$ cat config.mk
export PLATFORM = ihp-sg13g2
export DESIGN_NAME = line_burst_adapter
export DESIGN_NICKNAME = d
export VERILOG_FILES = /design/src/rtl/line_burst_adapter_pkg.sv /design/src/rtl/line_burst_adapter_line_word_buffer.sv /design/src/rtl/line_burst_adapter.sv
export SDC_FILE = /design/constraint.sdc
export NUM_CORES = 1
export LEC_CHECK = 0
export ABC_AREA = 1
export BUFFER_PORTS_ARGS = -buffer_cell sg13g2_buf_1
export CAP_MARGIN = 20
export CORE_MARGIN = 25
export CORE_UTILIZATION = 40
export CTS_CLUSTER_DIAMETER = 30
export DETAILED_ROUTE_END_ITERATION = 10
export PLACE_DENSITY = 0.65
export SLEW_MARGIN = 20
export SYNTH_ARGS = -nofsm -noshare
export SYNTH_HDL_FRONTEND = slang
export SYNTH_SLANG_ARGS = --single-unit
export TNS_END_PERCENT = 50
$ cat constraint.sdc
create_clock -name clock -period 3.8 [get_ports clock]
set_input_delay 0.38 -clock clock [delete_from_list [all_inputs] [get_ports clock]]
set_output_delay 0.38 -clock clock [all_outputs]
set_load 0.05 [all_outputs]
$ cat src/rtl/line_burst_adapter_pkg.sv
// -----------------------------------------------------------------------------
// line_burst_adapter_pkg
// Shared definitions for the line/word burst adapter between L2 and main memory.
//   - Message codes on the L2 side and the memory side. Both sides use the same
//     numeric codes, and cache_hierarchy and main_memory use these constants too.
//   - FSM state encoding of the adapter.
//   - Default geometry plus the derived words-per-line and line width.
// -----------------------------------------------------------------------------
package line_burst_adapter_pkg;

    // Default geometry (the top module takes these as parameter defaults)
    localparam int DATA_WIDTH_DEF   = 32;
    localparam int ADDRESS_BITS_DEF = 32;
    localparam int MSG_BITS_DEF     = 4;
    localparam int OFFSET_BITS_DEF  = 2;
    localparam int N_DEF            = 1 << OFFSET_BITS_DEF;
    localparam int LINE_WIDTH_DEF   = DATA_WIDTH_DEF * N_DEF;

    // L2 <-> adapter message codes
    localparam logic [MSG_BITS_DEF-1:0] NO_REQ    = 4'd0;
    localparam logic [MSG_BITS_DEF-1:0] R_REQ     = 4'd1;
    localparam logic [MSG_BITS_DEF-1:0] WB_REQ    = 4'd2;
    localparam logic [MSG_BITS_DEF-1:0] MEM_RESP  = 4'd3;
    localparam logic [MSG_BITS_DEF-1:0] WB_ACK    = 4'd4;

    // adapter <-> memory message codes
    localparam logic [MSG_BITS_DEF-1:0] MEM_NOP   = 4'd0;
    localparam logic [MSG_BITS_DEF-1:0] MEM_READ  = 4'd1;
    localparam logic [MSG_BITS_DEF-1:0] MEM_WRITE = 4'd2;
    localparam logic [MSG_BITS_DEF-1:0] MEM_RDATA = 4'd3;
    localparam logic [MSG_BITS_DEF-1:0] MEM_WACK  = 4'd4;

    // FSM state encoding
    localparam logic [2:0] ST_IDLE     = 3'd0;
    localparam logic [2:0] ST_RD_ISSUE = 3'd1;
    localparam logic [2:0] ST_RD_WAIT  = 3'd2;
    localparam logic [2:0] ST_WR_ISSUE = 3'd3;
    localparam logic [2:0] ST_WR_WAIT  = 3'd4;
    localparam logic [2:0] ST_RESP     = 3'd5;

endpackage : line_burst_adapter_pkg

$ cat src/rtl/line_burst_adapter_line_word_buffer.sv
// -----------------------------------------------------------------------------
// line_word_buffer
// N x DATA_WIDTH register file holding one cache line as individual words.
// Ports:
//   clk_i        clock, rising-edge
//   clr_i        synchronous clear of every word (highest priority)
//   load_en_i    parallel load of the whole line from load_line_i
//   load_line_i  line to load; word k at [k*DATA_WIDTH +: DATA_WIDTH]
//   wr_en_i      single-word write of wr_data_i into slot wr_idx_i
//   wr_idx_i     word slot for the single-word write
//   wr_data_i    word to write
//   rd_idx_i     word slot presented on rd_data_o
//   rd_data_o    word at rd_idx_i (combinational view of the registers)
//   line_o       whole line (combinational view of the registers)
// -----------------------------------------------------------------------------
module line_word_buffer #(
    parameter int DATA_WIDTH = 32,
    parameter int IDX_BITS   = 2,
    parameter int N          = 1 << IDX_BITS
) (
    input  logic                    clk_i,
    input  logic                    clr_i,
    input  logic                    load_en_i,
    input  logic [DATA_WIDTH*N-1:0] load_line_i,
    input  logic                    wr_en_i,
    input  logic [IDX_BITS-1:0]     wr_idx_i,
    input  logic [DATA_WIDTH-1:0]   wr_data_i,
    input  logic [IDX_BITS-1:0]     rd_idx_i,
    output logic [DATA_WIDTH-1:0]   rd_data_o,
    output logic [DATA_WIDTH*N-1:0] line_o
);

    // Packed so the flattened line view needs no reshaping logic
    logic [N-1:0][DATA_WIDTH-1:0] word_q;

    // Word storage: clear beats line load beats single-word write
    always_ff @(posedge clk_i) begin
        if (clr_i) begin
            word_q <= '0;
        end else if (load_en_i) begin
            word_q <= load_line_i;
        end else if (wr_en_i) begin
            word_q[wr_idx_i] <= wr_data_i;
        end else begin
            word_q <= word_q;
        end
    end

    // Read views of the stored line
    always_comb begin
        rd_data_o = word_q[rd_idx_i];
        line_o    = word_q;
    end

endmodule : line_word_buffer

$ cat src/rtl/line_burst_adapter.sv
// -----------------------------------------------------------------------------
// line_burst_adapter
// Turns one line-wide L2 request (fill read or write-back) into a burst of
// single-word memory transactions, and for reads gathers the returned words
// into one line-wide response. Neither side ever sees the other's data width.
// Ports:
//   clock, reset                 rising-edge clock, synchronous active-high reset
//   cache2adapter_msg/address/data   L2 request (NO_REQ, R_REQ, WB_REQ)
//   adapter2cache_msg/address/data   response to L2 (MEM_RESP, WB_ACK), one cycle
//   adapter2mem_msg/address/data     word request to memory (MEM_READ, MEM_WRITE)
//   mem2adapter_msg/address/data     memory reply (MEM_RDATA, MEM_WACK)
//   busy                         high whenever the FSM is not IDLE
// -----------------------------------------------------------------------------
module line_burst_adapter
    import line_burst_adapter_pkg::*;
#(
    parameter int DATA_WIDTH   = DATA_WIDTH_DEF,
    parameter int ADDRESS_BITS = ADDRESS_BITS_DEF,
    parameter int MSG_BITS     = MSG_BITS_DEF,
    parameter int OFFSET_BITS  = OFFSET_BITS_DEF
) (
    input  logic                                   clock,
    input  logic                                   reset,
    input  logic [MSG_BITS-1:0]                    cache2adapter_msg,
    input  logic [ADDRESS_BITS-1:0]                cache2adapter_address,
    input  logic [DATA_WIDTH*(1<<OFFSET_BITS)-1:0] cache2adapter_data,
    output logic [MSG_BITS-1:0]                    adapter2cache_msg,
    output logic [ADDRESS_BITS-1:0]                adapter2cache_address,
    output logic [DATA_WIDTH*(1<<OFFSET_BITS)-1:0] adapter2cache_data,
    output logic [MSG_BITS-1:0]                    adapter2mem_msg,
    output logic [ADDRESS_BITS-1:0]                adapter2mem_address,
    output logic [DATA_WIDTH-1:0]                  adapter2mem_data,
    input  logic [MSG_BITS-1:0]                    mem2adapter_msg,
    input  logic [ADDRESS_BITS-1:0]                mem2adapter_address,
    input  logic [DATA_WIDTH-1:0]                  mem2adapter_data,
    output logic                                   busy
);

    localparam int N          = 1 << OFFSET_BITS;
    localparam int LINE_WIDTH = DATA_WIDTH * N;

    // Index of the last word in a line; the word counter stops here
    localparam logic [OFFSET_BITS-1:0] K_LAST = OFFSET_BITS'(N - 1);

    // Message codes resized to the configured message width
    localparam logic [MSG_BITS-1:0] C_R_REQ     = MSG_BITS'(R_REQ);
    localparam logic [MSG_BITS-1:0] C_WB_REQ    = MSG_BITS'(WB_REQ);
    localparam logic [MSG_BITS-1:0] C_MEM_RESP  = MSG_BITS'(MEM_RESP);
    localparam logic [MSG_BITS-1:0] C_WB_ACK    = MSG_BITS'(WB_ACK);
    localparam logic [MSG_BITS-1:0] C_MEM_READ  = MSG_BITS'(MEM_READ);
    localparam logic [MSG_BITS-1:0] C_MEM_WRITE = MSG_BITS'(MEM_WRITE);
    localparam logic [MSG_BITS-1:0] C_MEM_RDATA = MSG_BITS'(MEM_RDATA);
    localparam logic [MSG_BITS-1:0] C_MEM_WACK  = MSG_BITS'(MEM_WACK);

    // FSM and burst bookkeeping
    logic [2:0]              state_q,   state_d;
    logic [OFFSET_BITS-1:0]  k_q,       k_d;
    logic [ADDRESS_BITS-1:0] base_q,    base_d;
    logic                    is_read_q, is_read_d;   // selects MEM_RESP vs WB_ACK

    // Buffer control and views
    logic                    buf_load_s;
    logic                    buf_wr_s;
    logic [DATA_WIDTH-1:0]   buf_rd_data_s;
    logic [LINE_WIDTH-1:0]   buf_line_s;

    // Current word address; base has zero offset bits, so this never leaves the line
    logic [ADDRESS_BITS-1:0] word_addr_s;
    logic                    rd_reply_ok_s;
    logic                    wr_reply_ok_s;

    // Offset bits of the request address are deliberately discarded
    logic                    unused_offset_s;

    // Line buffer: cleared by reset, loaded on write-back accept, filled word by word on reads
    line_word_buffer #(
        .DATA_WIDTH (DATA_WIDTH),
        .IDX_BITS   (OFFSET_BITS),
        .N          (N)
    ) u_buffer (
        .clk_i       (clock),
        .clr_i       (reset),
        .load_en_i   (buf_load_s),
        .load_line_i (cache2adapter_data),
        .wr_en_i     (buf_wr_s),
        .wr_idx_i    (k_q),
        .wr_data_i   (mem2adapter_data),
        .rd_idx_i    (k_q),
        .rd_data_o   (buf_rd_data_s),
        .line_o      (buf_line_s)
    );

    // Word address and reply qualification for the current burst slot
    always_comb begin
        unused_offset_s = ^cache2adapter_address[OFFSET_BITS-1:0];
        word_addr_s     = base_q + ADDRESS_BITS'(k_q);
        rd_reply_ok_s   = (mem2adapter_msg == C_MEM_RDATA) &&
                          (mem2adapter_address == word_addr_s);
        wr_reply_ok_s   = (mem2adapter_msg == C_MEM_WACK) &&
                          (mem2adapter_address == word_addr_s);
    end

    // Next-state logic for the burst FSM
    always_comb begin
        state_d    = state_q;
        k_d        = k_q;
        base_d     = base_q;
        is_read_d  = is_read_q;
        buf_load_s = 1'b0;
        buf_wr_s   = 1'b0;
        case (state_q)
            ST_IDLE: begin
                if (cache2adapter_msg == C_R_REQ) begin
                    base_d    = {cache2adapter_address[ADDRESS_BITS-1:OFFSET_BITS],
                                 {OFFSET_BITS{1'b0}}};
                    k_d       = '0;
                    is_read_d = 1'b1;
                    state_d   = ST_RD_ISSUE;
                end else if (cache2adapter_msg == C_WB_REQ) begin
                    base_d     = {cache2adapter_address[ADDRESS_BITS-1:OFFSET_BITS],
                                  {OFFSET_BITS{1'b0}}};
                    k_d        = '0;
                    is_read_d  = 1'b0;
                    buf_load_s = 1'b1;
                    state_d    = ST_WR_ISSUE;
                end else begin
                    state_d = ST_IDLE;
                end
            end
            ST_RD_ISSUE: begin
                state_d = ST_RD_WAIT;
            end
            ST_RD_WAIT: begin
                // Stray replies (wrong address or code) leave the FSM waiting
                if (rd_reply_ok_s) begin
                    buf_wr_s = 1'b1;
                    if (k_q == K_LAST) begin
                        state_d = ST_RESP;
                    end else begin
                        k_d     = k_q + 1'b1;
                        state_d = ST_RD_ISSUE;
                    end
                end else begin
                    state_d = ST_RD_WAIT;
                end
            end
            ST_WR_ISSUE: begin
                state_d = ST_WR_WAIT;
            end
            ST_WR_WAIT: begin
                if (wr_reply_ok_s) begin
                    if (k_q == K_LAST) begin
                        state_d = ST_RESP;
                    end else begin
                        k_d     = k_q + 1'b1;
                        state_d = ST_WR_ISSUE;
                    end
                end else begin
                    state_d = ST_WR_WAIT;
                end
            end
            ST_RESP: begin
                state_d = ST_IDLE;
            end
            default: begin
                state_d = ST_IDLE;
            end
        endcase
    end

    // State registers; reset abandons any burst in flight without responding
    always_ff @(posedge clock) begin
        if (reset) begin
            state_q   <= ST_IDLE;
            k_q       <= '0;
            base_q    <= '0;
            is_read_q <= 1'b0;
        end else begin
            state_q   <= state_d;
            k_q       <= k_d;
            base_q    <= base_d;
            is_read_q <= is_read_d;
        end
    end

    // Output decode from registered state only, so outputs are glitch-free per state
    always_comb begin
        adapter2cache_msg     = '0;
        adapter2cache_address = '0;
        adapter2cache_data    = '0;
        adapter2mem_msg       = '0;
        adapter2mem_address   = '0;
        adapter2mem_data      = '0;
        busy                  = (state_q != ST_IDLE);
        case (state_q)
            ST_RD_ISSUE: begin
                adapter2mem_msg     = C_MEM_READ;
                adapter2mem_address = word_addr_s;
            end
            ST_WR_ISSUE: begin
                adapter2mem_msg     = C_MEM_WRITE;
                adapter2mem_address = word_addr_s;
                adapter2mem_data    = buf_rd_data_s;
            end
            ST_RESP: begin
                adapter2cache_address = base_q;
                if (is_read_q) begin
                    adapter2cache_msg  = C_MEM_RESP;
                    adapter2cache_data = buf_line_s;
                end else begin
                    adapter2cache_msg  = C_WB_ACK;
                    adapter2cache_data = '0;
                end
            end
            default: begin
                adapter2cache_msg = '0;
            end
        endcase
    end

endmodule : line_burst_adapter
* Word level (Yosys, flattened, before mapping)
Index checks and enable logic that the tools add are counted.
Widths: inputs -> output; s select.
** Operators by class
- Add/sub/neg operators :: 2
- Magnitude comparators :: 2
- Eq/ne operators :: 14
- Mux-type cells :: 37
- Reductions and logical operators :: 11
** Operators with widths (number)
- $mux 128 :: 4
- $mux 32 :: 7
- $bwmux 128 :: 1
- $bmux 32 s2 :: 1
- $demux 32 s2 :: 1
- $add 32x2->32 :: 1
- $eq 32x32->1 :: 1
- $mux 3 :: 6
- $pmux 3 s5 :: 1
- $mux 2 :: 7
- $eq 4x2->1 const B :: 2
- $mux 1 :: 7
- $eq 3x2->1 const B :: 2
- $eq 3x3->1 const B :: 2
- $pmux 2 s3 :: 1
- $reduce_bool 3->1 :: 2
- $eq 4x1->1 const B :: 1
- $eq 4x3->1 const B :: 1
- $ne 2x2->1 const B :: 2
- $pmux 2 s2 :: 1
- $reduce_and 4->1 :: 1
- $reduce_bool 2->1 :: 2
- $eq 3x1->1 const B :: 1
- $logic_and 1x1->1 :: 3
- other kinds (8) :: 8
** Storage, ports and cells
- Bits in registers :: 166
- Bits of input ports :: 234
- Output and inout bits :: 233
- Logic and storage cells :: 74

* Longest topological paths before layout
Gate-level depths: netlist of the first run.
- Word-level depth :: 7
- Depth in mapped cells :: 13
- Depth with buffers taken out :: 11

* Modules after synthesis
A second synthesis of the first run with hierarchy kept.
** Second synthesis, totals
- Cell total of the unflattened synthesis :: 2012
- Area total of the unflattened synthesis :: 23424.5 um2
** By module, submodules not included
- line_word_buffer :: instances 1, cells each 1492, area an instance 17480.5 um2, seq. area each 6270.6 um2
- line_burst_adapter :: instances 1, cells each 520, area an instance 5944.0 um2, seq. area each 1763.6 um2

* Worst setup path after synthesis of the first run
No wires, ideal clock.
- Kind :: register -> output
- Start :: register state_q[0]
- End :: output port adapter2mem_data[10]
- Data arrival time :: 1.434 ns
- Data required time :: 3.420 ns
- Slack :: 1.986 ns
- Cell stages (with the launch flop) :: 8
- Path buffers :: 1
- Cells stage by stage :: dfrbpq_1 inv_1 nor2_1 inv_1 nor2_1 inv_1 buf_1 a21oi_1
** On the way
- Word-level cells in the longest chain between the ends :: 2
** Ends and longest elaborated chain
- start, declared :: line line_burst_adapter.sv:56 : logic [2:0] state_q, state_d;
- start signal, assigned :: line line_burst_adapter.sv:179 : state_q <= state_d;
- $eq 3x2->1 :: line line_burst_adapter.sv:195 : case (state_q)
- $mux 32 :: line line_burst_adapter.sv:195
- end, declared :: line line_burst_adapter.sv:32 : output logic [DATA_WIDTH-1:0] adapter2mem_data,
No other way between the ends.

* Worst setup path after layout of the first run
- Start :: register k_q[0]
- End :: output port adapter2mem_data[14]
** On the way
- Word-level cells in the longest chain between the ends :: 3
** Ends and longest elaborated chain
- start, declared :: line line_burst_adapter.sv:57 : logic [OFFSET_BITS-1:0] k_q, k_d;
- start signal, assigned :: line line_burst_adapter.sv:180 : k_q <= k_d;
- $bmux 32 s2 :: line line_burst_adapter_line_word_buffer.sv:51 : rd_data_o = word_q[rd_idx_i];
- $mux 32 (implied by the code) :: line line_burst_adapter_line_word_buffer.sv:51
- $mux 32 :: line line_burst_adapter.sv:195
No other way between the ends. The select of a mux whose other input is x is not followed.

==> results.md, run 1 <==
Status:
- The flow ran to the end, but the final reports show violations.
- The checks that failed: max-fanout violations.

STA:
- Setup repair after global routing left no endpoint under its margin.
- The sum of negative setup slack is 0 ns.
- The clock arrives with 0.00883 ns of skew.
- The share of the cycle needed by the critical path after routing is 0.674.
- Setup violations remaining at the end of the flow were counted as 0.
- The final critical path time including I/O delays and setup is 2.56 ns.
- For this run, the top clock speed supported by timing is 390 MHz.
- The number of max-fanout violations in the final report came to 1.
- In this run the tightest slew margin relative to its limit is 0.814.
- The slew of the pin with the lowest slew margin is 0.466 ns.
- The count of endpoints failing hold in the final timing report is 0.
- The number of max-slew violations in the final report is 0.

Logic synthesis:
- The top-area cell type share of the netlist area is 0.368.
- The number of unique standard cell types used by synthesis is 29.
- Yosys attributes the largest share of cell area to sg13g2_dfrbpq_1 (37%), sg13g2_o21ai_1 (12%), sg13g2_nor2_1 (6.9%).
- Counting flops and latches in the post-synthesis netlist gives 164.
- The total of warnings raised by yosys is 1.
- The cell accounting for the most synthesized area is sg13g2_dfrbpq_1.
- The area of the mapped netlist is 0.0218 mm^2.
- Synthesis produced 1769 cells.
- After synthesis, the mean cell area works out to 12.3 um^2.
- The share of synthesized area occupied by flip-flops and latches is 0.368.

Floorplanning:
- The count of pins on the block boundary is 467.
- The height of the chip is 284 um.
- The floorplan step set the die width to 284 um.
- The row count is 61.
- The total area inside the core boundary comes to 0.0537 mm^2.
- For this floorplan the total number of well-tap instances is 0.
- The initial utilization of the core area, before any placement, comes to 0.406.
- The die outline area is 0.0804 mm^2.

Setup path:
- The maximum fanout count along the critical path is 7.
- For this run, the slowest stage of the critical path takes 0.31 ns.
- The sort of element at the end of the critical path is a primary output.
- The worst setup path is launched from a register.
- Together, buffers and inverters on the worst path number 5.
- STA puts the critical path data required time at 3.42 ns.
- At the worst endpoint, the arrival time is 2.18 ns.
- The library cell contributing the largest single delay on the critical path is sg13g2_nor2_1.
- The critical path goes through inv_1 -> nor2_1 -> buf_2 -> buf_1 -> buf_1 -> a22oi_1 -> a21oi_1 -> buf_1.
- The worst setup path category is reg2out.
- The cell family with the largest share of critical-path delay is buffers and inverters.
- The cell seen most often among critical-path stages is sg13g2_buf_1.
- The startpoint of the worst setup timing path is k_q[0].
- In this run the critical register-to-register path is launched from base_q[29].

Clock tree:
- The library cell used as clock root buffer is sg13g2_buf_8.
- The number of H-tree branching levels is 5.
- The total number of clock tree sinks is 164.
- The total CTS buffers is 49.
- The clock reaches the later pin of the worst-skew pair after 0.37 ns.
- The maximum count of clock buffers along a single path is 3.
- The number of gates given a new drive strength after cts is 0.
- The clock slew seen by the registers of the worst setup and hold paths is 0.02 ns.
- TritonCTS built the clock tree.
- The hold buffer count at cts is 0.
- The number of setup buffers added after CTS is 0.

Pwr:
- The share of total power in the clock network is 0.382.
- The relative contribution of sequential cells to total power is 0.507.
- The leakage power is 1720 nW.
- Summed over all nets, the switching power comes to 986 uW.
- The sum of internal, switching and leakage power is 4.84 mW.
- VDD sags by at most 6310 uV.
- The internal power of the cells totals 3.86 mW.
- Dividing total power by cell area gives a power density of 174 mW/mm^2.
- Of the total power, combinational logic draws 0.111.
- The switching portion of total power is 0.203.

Detailed routing:
- After the first detailed-routing iteration, the DRC count stood at 826.
- Dividing the detail-routed via count by the number of cells gives 5.44.
- The routed design has 72300 um of wire.
- The Metal3 wirelength from detailed routing is 35100 um.
- The top routing layer in use is Metal4.
- The total routed wire length on the Metal2 layer is 34900 um.
- The number of antenna-violating nets in the routed design is 0.
- Detailed routing inserted a total of 13600 vias.
- In the detailed route, the total length drawn on Metal4 is 2380 um.
- The post-route DRC violation count is 0.
- The pre-antenna-repair detailed-routing pass consisted of 4 iterations.
- The average wire per cell in the routed design is 29.0 um.

Place:
- The port buffer count is 459.
- The total placed instance area is 0.0263 mm^2.
- The half-perimeter wire length after detailed placement is 61500 um.
- The last weighted congestion value of the routability-driven placer is 0.638.

Flow run:
- Across the run, the number of max-cap violations was 0.

Min path:
- The source of the worst hold timing path is reset.
- In this run the worst hold path is classified as in2reg.

Global route:
- The number of antenna violations at the first check in global routing came to 0.
- The global-route wire length before repair is 104000 um.
- The overflow left after global routing is 0.
- Entering global routing, the biggest net connects 17 pins.
- The number of global-route vias before repair is 13600.
- The overall global routing resource usage is 0.114.

Layout:
- The final-layout fill cell count is 3348.
- The repair_antennas step left the layout with diodes totalling 0.
- In the final design database the tool counted 2730 nets.
- The area of the multi-input gates is 0.0111 mm^2.
- In the final layout, the share of cells above drive strength 1 is 0.0741.
- The sequential cells in the finished layout cover a total of 0.00803 mm^2.
- The layout overhead on the synthesized area is 27.7%.
- The finished cells cover 0.0279 mm^2.
- Once layout is complete, the utilization of the core stands at 0.519.
[state kept, by name, indices dropped and copies added (netlist names)]
register         count
u_buffer.line_o    128
base_q              30
k_q                  2
is_read_q            1
state_q              3
[cell type report]
| class | count | share of cell area |
|---|---|---|
| Sequential cell | 164 | 0.288 |
| Clock buffer | 49 | 0.0540 |
| Clock inverter | 4 | 0.000781 |
| Tie cell | 169 | 0.0440 |
| Multi-Input combinational cell | 1242 | 0.400 |
| Timing Repair Buffer | 662 | 0.173 |
| Inverter | 208 | 0.0407 |
[Yosys cell counts (all sizes together)]
master / number
a21oi: 68
a221oi: 1
o21ai: 290
dfrbpq: 164
xnor2: 32
nand3: 136
tiehi: 1
a22oi: 64
tielo: 1
nand2: 298
nor2b: 131
nor2: 212
nand3b: 1
nor4: 2
and3: 1
inv: 208
nand2b: 1
or2: 1
and2: 1
buf: 153
nor3: 3
[cells by family after synthesis]
kind of cell	Yosys count	synth area share
and+or+nand+nor	787	0.308
AOI/OAI and AO/OA	423	0.181
buffers and inverters	361	0.121
DFF	164	0.368
xor gates and xnor gates	32	0.0213
other	2	0.000666
[worst register-to-register path, delay by kind of cell, from the launching register on]
kind / cells / stage delay, ns
DFF: 1 / 0.20
buffers and inverters: 2 / 0.55
and+or+nand+nor: 10 / 1.41
xor gates and xnor gates: 1 / 0.10
[per-stage QoR]
stage / instances / setup slack [ns] / hold WS (ns)
5_1_grt: 2498 / 0.998 / 0.128
3_5_place_dp: 2445 / 1.09 / 0.327
2_1_floorplan: 1936 / 1.99 / 0.283
3_3_place_gp: 2445 / 1.15 / 0.320
4_1_cts: 2498 / 1.18 / 0.129
6_report: 2498 / 1.24 / 0.148
[power groups by stage]
stage | sequential (mW) | combinational, mW | clock, mW
finish | 2.45 | 0.537 | 1.85
global route | 2.46 | 0.597 | 1.96
CTS | 2.45 | 0.529 | 1.87
detailed placement | 2.47 | 0.527 | 0
global placement | 2.47 | 0.517 | 0
floorplan | 2.47 | 0.348 | 0
[cells in the final DEF (no fill, tap or decap), drive strengths merged]
cell | netlist | routed
tiehi | 1 | 164
nor4 | 2 | 2
dfrbpq | 164 | 164
nor2b | 131 | 131
nand3 | 136 | 136
inv | 208 | 212
o21ai | 290 | 290
and2 | 1 | 1
nand3b | 1 | 1
a22oi | 64 | 64
a21oi | 68 | 68
or2 | 1 | 1
tielo | 1 | 5
and3 | 1 | 1
nor3 | 3 | 3
xnor2 | 32 | 32
nand2 | 298 | 298
a221oi | 1 | 1
nor2 | 212 | 212
buf | 153 | 711
nand2b | 1 | 1
[routing by layer]
layer,GRT usage,up-vias
Metal1,-,7085
Metal2,0.259,6094
Metal3,0.200,416
Metal4,0.00255,0
Metal5,0,-
[worst paths after layout]
kind / depth (start not counted) / slack [ns] / endpoint
max: 8 / 1.24 / adapter2mem_data[14]
min: 2 / 0.15 / is_read_q
max reg2reg: 13 / 1.43 / u_buffer.line_o[90]
min reg2reg: 2 / 0.33 / base_q[10]
(Power assumes the default switching activity.)
==> run 2: changes to the inputs <==
==> constraint.sdc (replaced) <==
create_clock -name clock -period 2.4 [get_ports clock]
set_input_delay 0.24 -clock clock [delete_from_list [all_inputs] [get_ports clock]]
set_output_delay 0.24 -clock clock [all_outputs]
set_load 0.05 [all_outputs]
==> results.md, run 2 (synthesis results as in run 1) <==
Status:
- The flow ran to the end, but the final reports show violations.
- The final reports fail on max-fanout violations.

STA:
- Setup repair after global routing left no endpoint under its margin.
- The maximum clock rate is 447 MHz.
- The share of the cycle needed by the critical path after routing is 0.932.
- The sum of negative setup slack came to 0 ns (unchanged).
- The count of endpoints failing hold in the final timing report was 0 (unchanged).
- The slack of the critical path is 0.163 ns (-1.08 ns).
- The number of max-fanout violations in the final report was 1 (unchanged).
- The final number of setup-violating endpoints is 0 (unchanged).
- The final critical path time including I/O delays and setup is 2.24 ns.
- The number of max-slew violations in the final report is 0 (unchanged).
- The worst setup skew after layout is 0.00847 ns (-0.000356 ns).
- The headroom to the max-slew limit is 0.766 (-0.0479).
- The slew of the pin with the lowest slew margin is 0.586 ns (+0.120 ns).

Layout:
- The count of nets after finishing is 2775 (+1.6%).
- Compared with the post-synthesis result, the final layout area differs by 30.8%.
- The final-layout fill cell count came to 3269 (-2.4%).
- The most common cell after layout, fill and taps aside is sg13g2_buf_1.
- The count of non-filler cells in the finished layout is 2543 (+1.8%).
- In the layout the commonest cells are sg13g2_buf_1 (669), sg13g2_o21ai_1 (290), sg13g2_inv_1 (211).
- The flip-flop count of the largest register, all copies and words added is 128 (unchanged).
- The antenna diode instance count is 0 (unchanged).
- The share of cells above drive strength 1 is 0.0861 (+0.0121).

Setup path:
- The maximum fanout count along the critical path is 8 (+1).
- On the critical path the largest part of the delay comes from buffers and inverters.
- The largest stage delay on the critical path is 0.28 ns (-0.03 ns).
- The setup slack of the most critical reg-to-reg path is 0.38 ns (-1.05 ns).
- The type of origin of the critical path is a register.
- By instance count, the cell type seen most on the critical path is sg13g2_buf_1.
- STA classifies the critical path endpoint as a primary output.
- The required time of the worst setup path is 2.16 ns (-1.26 ns).
- The worst setup path category is reg2out.
- Walking the worst path, the cells encountered are inv_1 -> nor2_1 -> buf_1 -> buf_1 -> a22oi_1 -> a21oi_1 -> buf_1.
- The data arrival time at the worst-slack endpoint is 2.00 ns (-0.18 ns).
- The number of buffers and inverters on the critical path is 4 (-1).
- Among all stages on the critical path, the largest delay is contributed by sg13g2_buf_1.

Floorplanning:
- The die outline area is 0.0804 mm^2 (unchanged).
- The starting density of the core is 0.406 (unchanged).
- The area of the core region came to 0.0537 mm^2 (unchanged).
- The row count came to 61 (unchanged).
- The horizontal die dimension is 284 um (unchanged).
- The count of pins on the block boundary is 467 (unchanged).
- The well-tap cell count is 0 (unchanged).
- The height of the chip was 284 um (unchanged).

Detailed routing:
- The post-route DRC violation count is 0 (unchanged).
- The count of vias placed by the detailed router came to 13800 (+1.5%).
- The Metal3 wirelength from detailed routing is 35500 um (+1.4%).
- The iteration-0 DRC count of the detailed router was 821 (-0.61%).
- The total wire length is 73400 um (+1.5%).
- The average wire per cell in the routed design is 28.9 um (-0.30%).
- The number of vias per cell was 5.43 (-0.31%).
- The total routed wire length on the Metal2 layer came to 35600 um (+2.1%).
- The total length of routed Metal4 wires was 2230 um (-6.1%).
- The highest layer touched by signal routing is Metal5.
- The number of iterations in the first detailed-routing pass is 5 (+1).
- The number of antenna-violating nets in the routed design is 0 (unchanged).

Clock tree:
- The clock slew seen by the registers of the worst setup and hold paths is 0.03 ns (about the same).
- The number of H-tree branching levels was 5 (unchanged).
- The later-pin clock latency in the skew report is 0.37 ns (about the same).
- The clock tree from TritonCTS is built.
- The library cell used as clock root buffer is sg13g2_buf_8.
- The total number of clock tree sinks was 164 (unchanged).
- The count of buffers added by post-CTS timing repair for setup is 0 (unchanged).
- The number of gates given a new drive strength after cts is 0 (unchanged).
- The maximum count of clock buffers along a single path is 3 (unchanged).
- The total CTS buffers is 49 (unchanged).

Global route:
- The pin count of the biggest net entering global routing was 17 (unchanged).
- The number of global-route vias before repair is 14000 (+3.0%).
- The number of antenna violations at the first check in global routing is 0 (unchanged).
- The global-route wire length before repair is 106000 um (+2.1%).
- The overall global routing resource usage is 0.116 (+0.00182).
- The overflow left after global routing is 0 (unchanged).

Flow run:
- The count of max-cap constraint violations is 0 (unchanged).

Place:
- The minimum setup slack after placement was 0.321 ns (-0.767 ns).
- The number of placed instances, taps included is 2489 (+1.8%).
- The port buffer count is 459 (unchanged).
- The half-perimeter wire length after detailed placement is 62400 um (+1.4%).
- The last weighted congestion value of the routability-driven placer is 0.636 (-0.17%).

Min path:
- The kind of path behind the tightest hold check is in2reg.

Pwr:
- The leakage power was 1710 nW (-0.69%).
- The total power per unit cell area is 270 mW/mm^2 (+55%).
- The sum of internal, switching and leakage power was 7.71 mW (+59%).
- The worst supply voltage drop on vdd came to 10700 uV (+69%).
-- run 2: cell count changes in the layout (fill, tap and decap cells not counted) --
cell and change:
sg13g2_buf_2 +13, sg13g2_dlygate4sd3_1 +1, sg13g2_buf_1 +10, sg13g2_buf_4 +4
sg13g2_buf_8 +17
-- run 2: stage by stage --
step	utilization	hold slack [ns]	area, um^2
6_report	0.531	0.0721	28500
5_1_grt	0.531	0.0480	28500
4_1_cts	0.531	0.0375	28500
3_5_place_dp	0.503	0.326	27000
3_3_place_gp	0.502	0.320	27000
2_1_floorplan	-	0.283	23000
-- run 2: where the power goes --
part,internal [mW],switching [mW],total (mW)
clock network,1.98,0.948,2.93
registers,3.84,0.0417,3.89
logic,0.305,0.586,0.891
total,6.13,1.57,7.71
-- run 2: worst paths after layout --
path,start,end,cells past startpoint
worst min-delay path,cache2adapter_address[18],base_q[18],3
worst max register to register,k_q[1],u_buffer.line_o[27],8
worst min register to register,base_q[24],base_q[24],2
worst max-delay path,k_q[1],adapter2mem_data[14],7
-- run 2: per-layer routing --
metal	track usage	up-vias
Metal1	-	7171
Metal5	0	-
Metal3	0.203	362
Metal2	0.266	6260
Metal4	0.00122	4
-- run 2: final cells by class --
type                       count  area, um^2  share of cell area
timing repair buffer         707        5480               0.192
sequential                   164        8030               0.282
clock buffer                  49        1500              0.0527
clock inverter                 4        21.8            0.000763
multi-input combinational   1242       11100               0.390
inverter                     208        1130              0.0398
tie                          169        1230              0.0430
-- run 2: worst register-to-register path: stages (launching register included) --
cell and delay (ns):
sg13g2_dfrbpq_1 0.22, sg13g2_nor2_1 0.47, sg13g2_inv_1 0.52, sg13g2_buf_1 0.23, sg13g2_buf_1 0.12, sg13g2_o21ai_1 0.09
sg13g2_o21ai_1 0.11, sg13g2_nand2_2 0.06, sg13g2_nor2b_1 0.08
-- run 2: what timing repair did --
action,CTS,global route
setup endpoints to repair,0,0
hold endpoints to repair,1,0
hold buffers,1,0
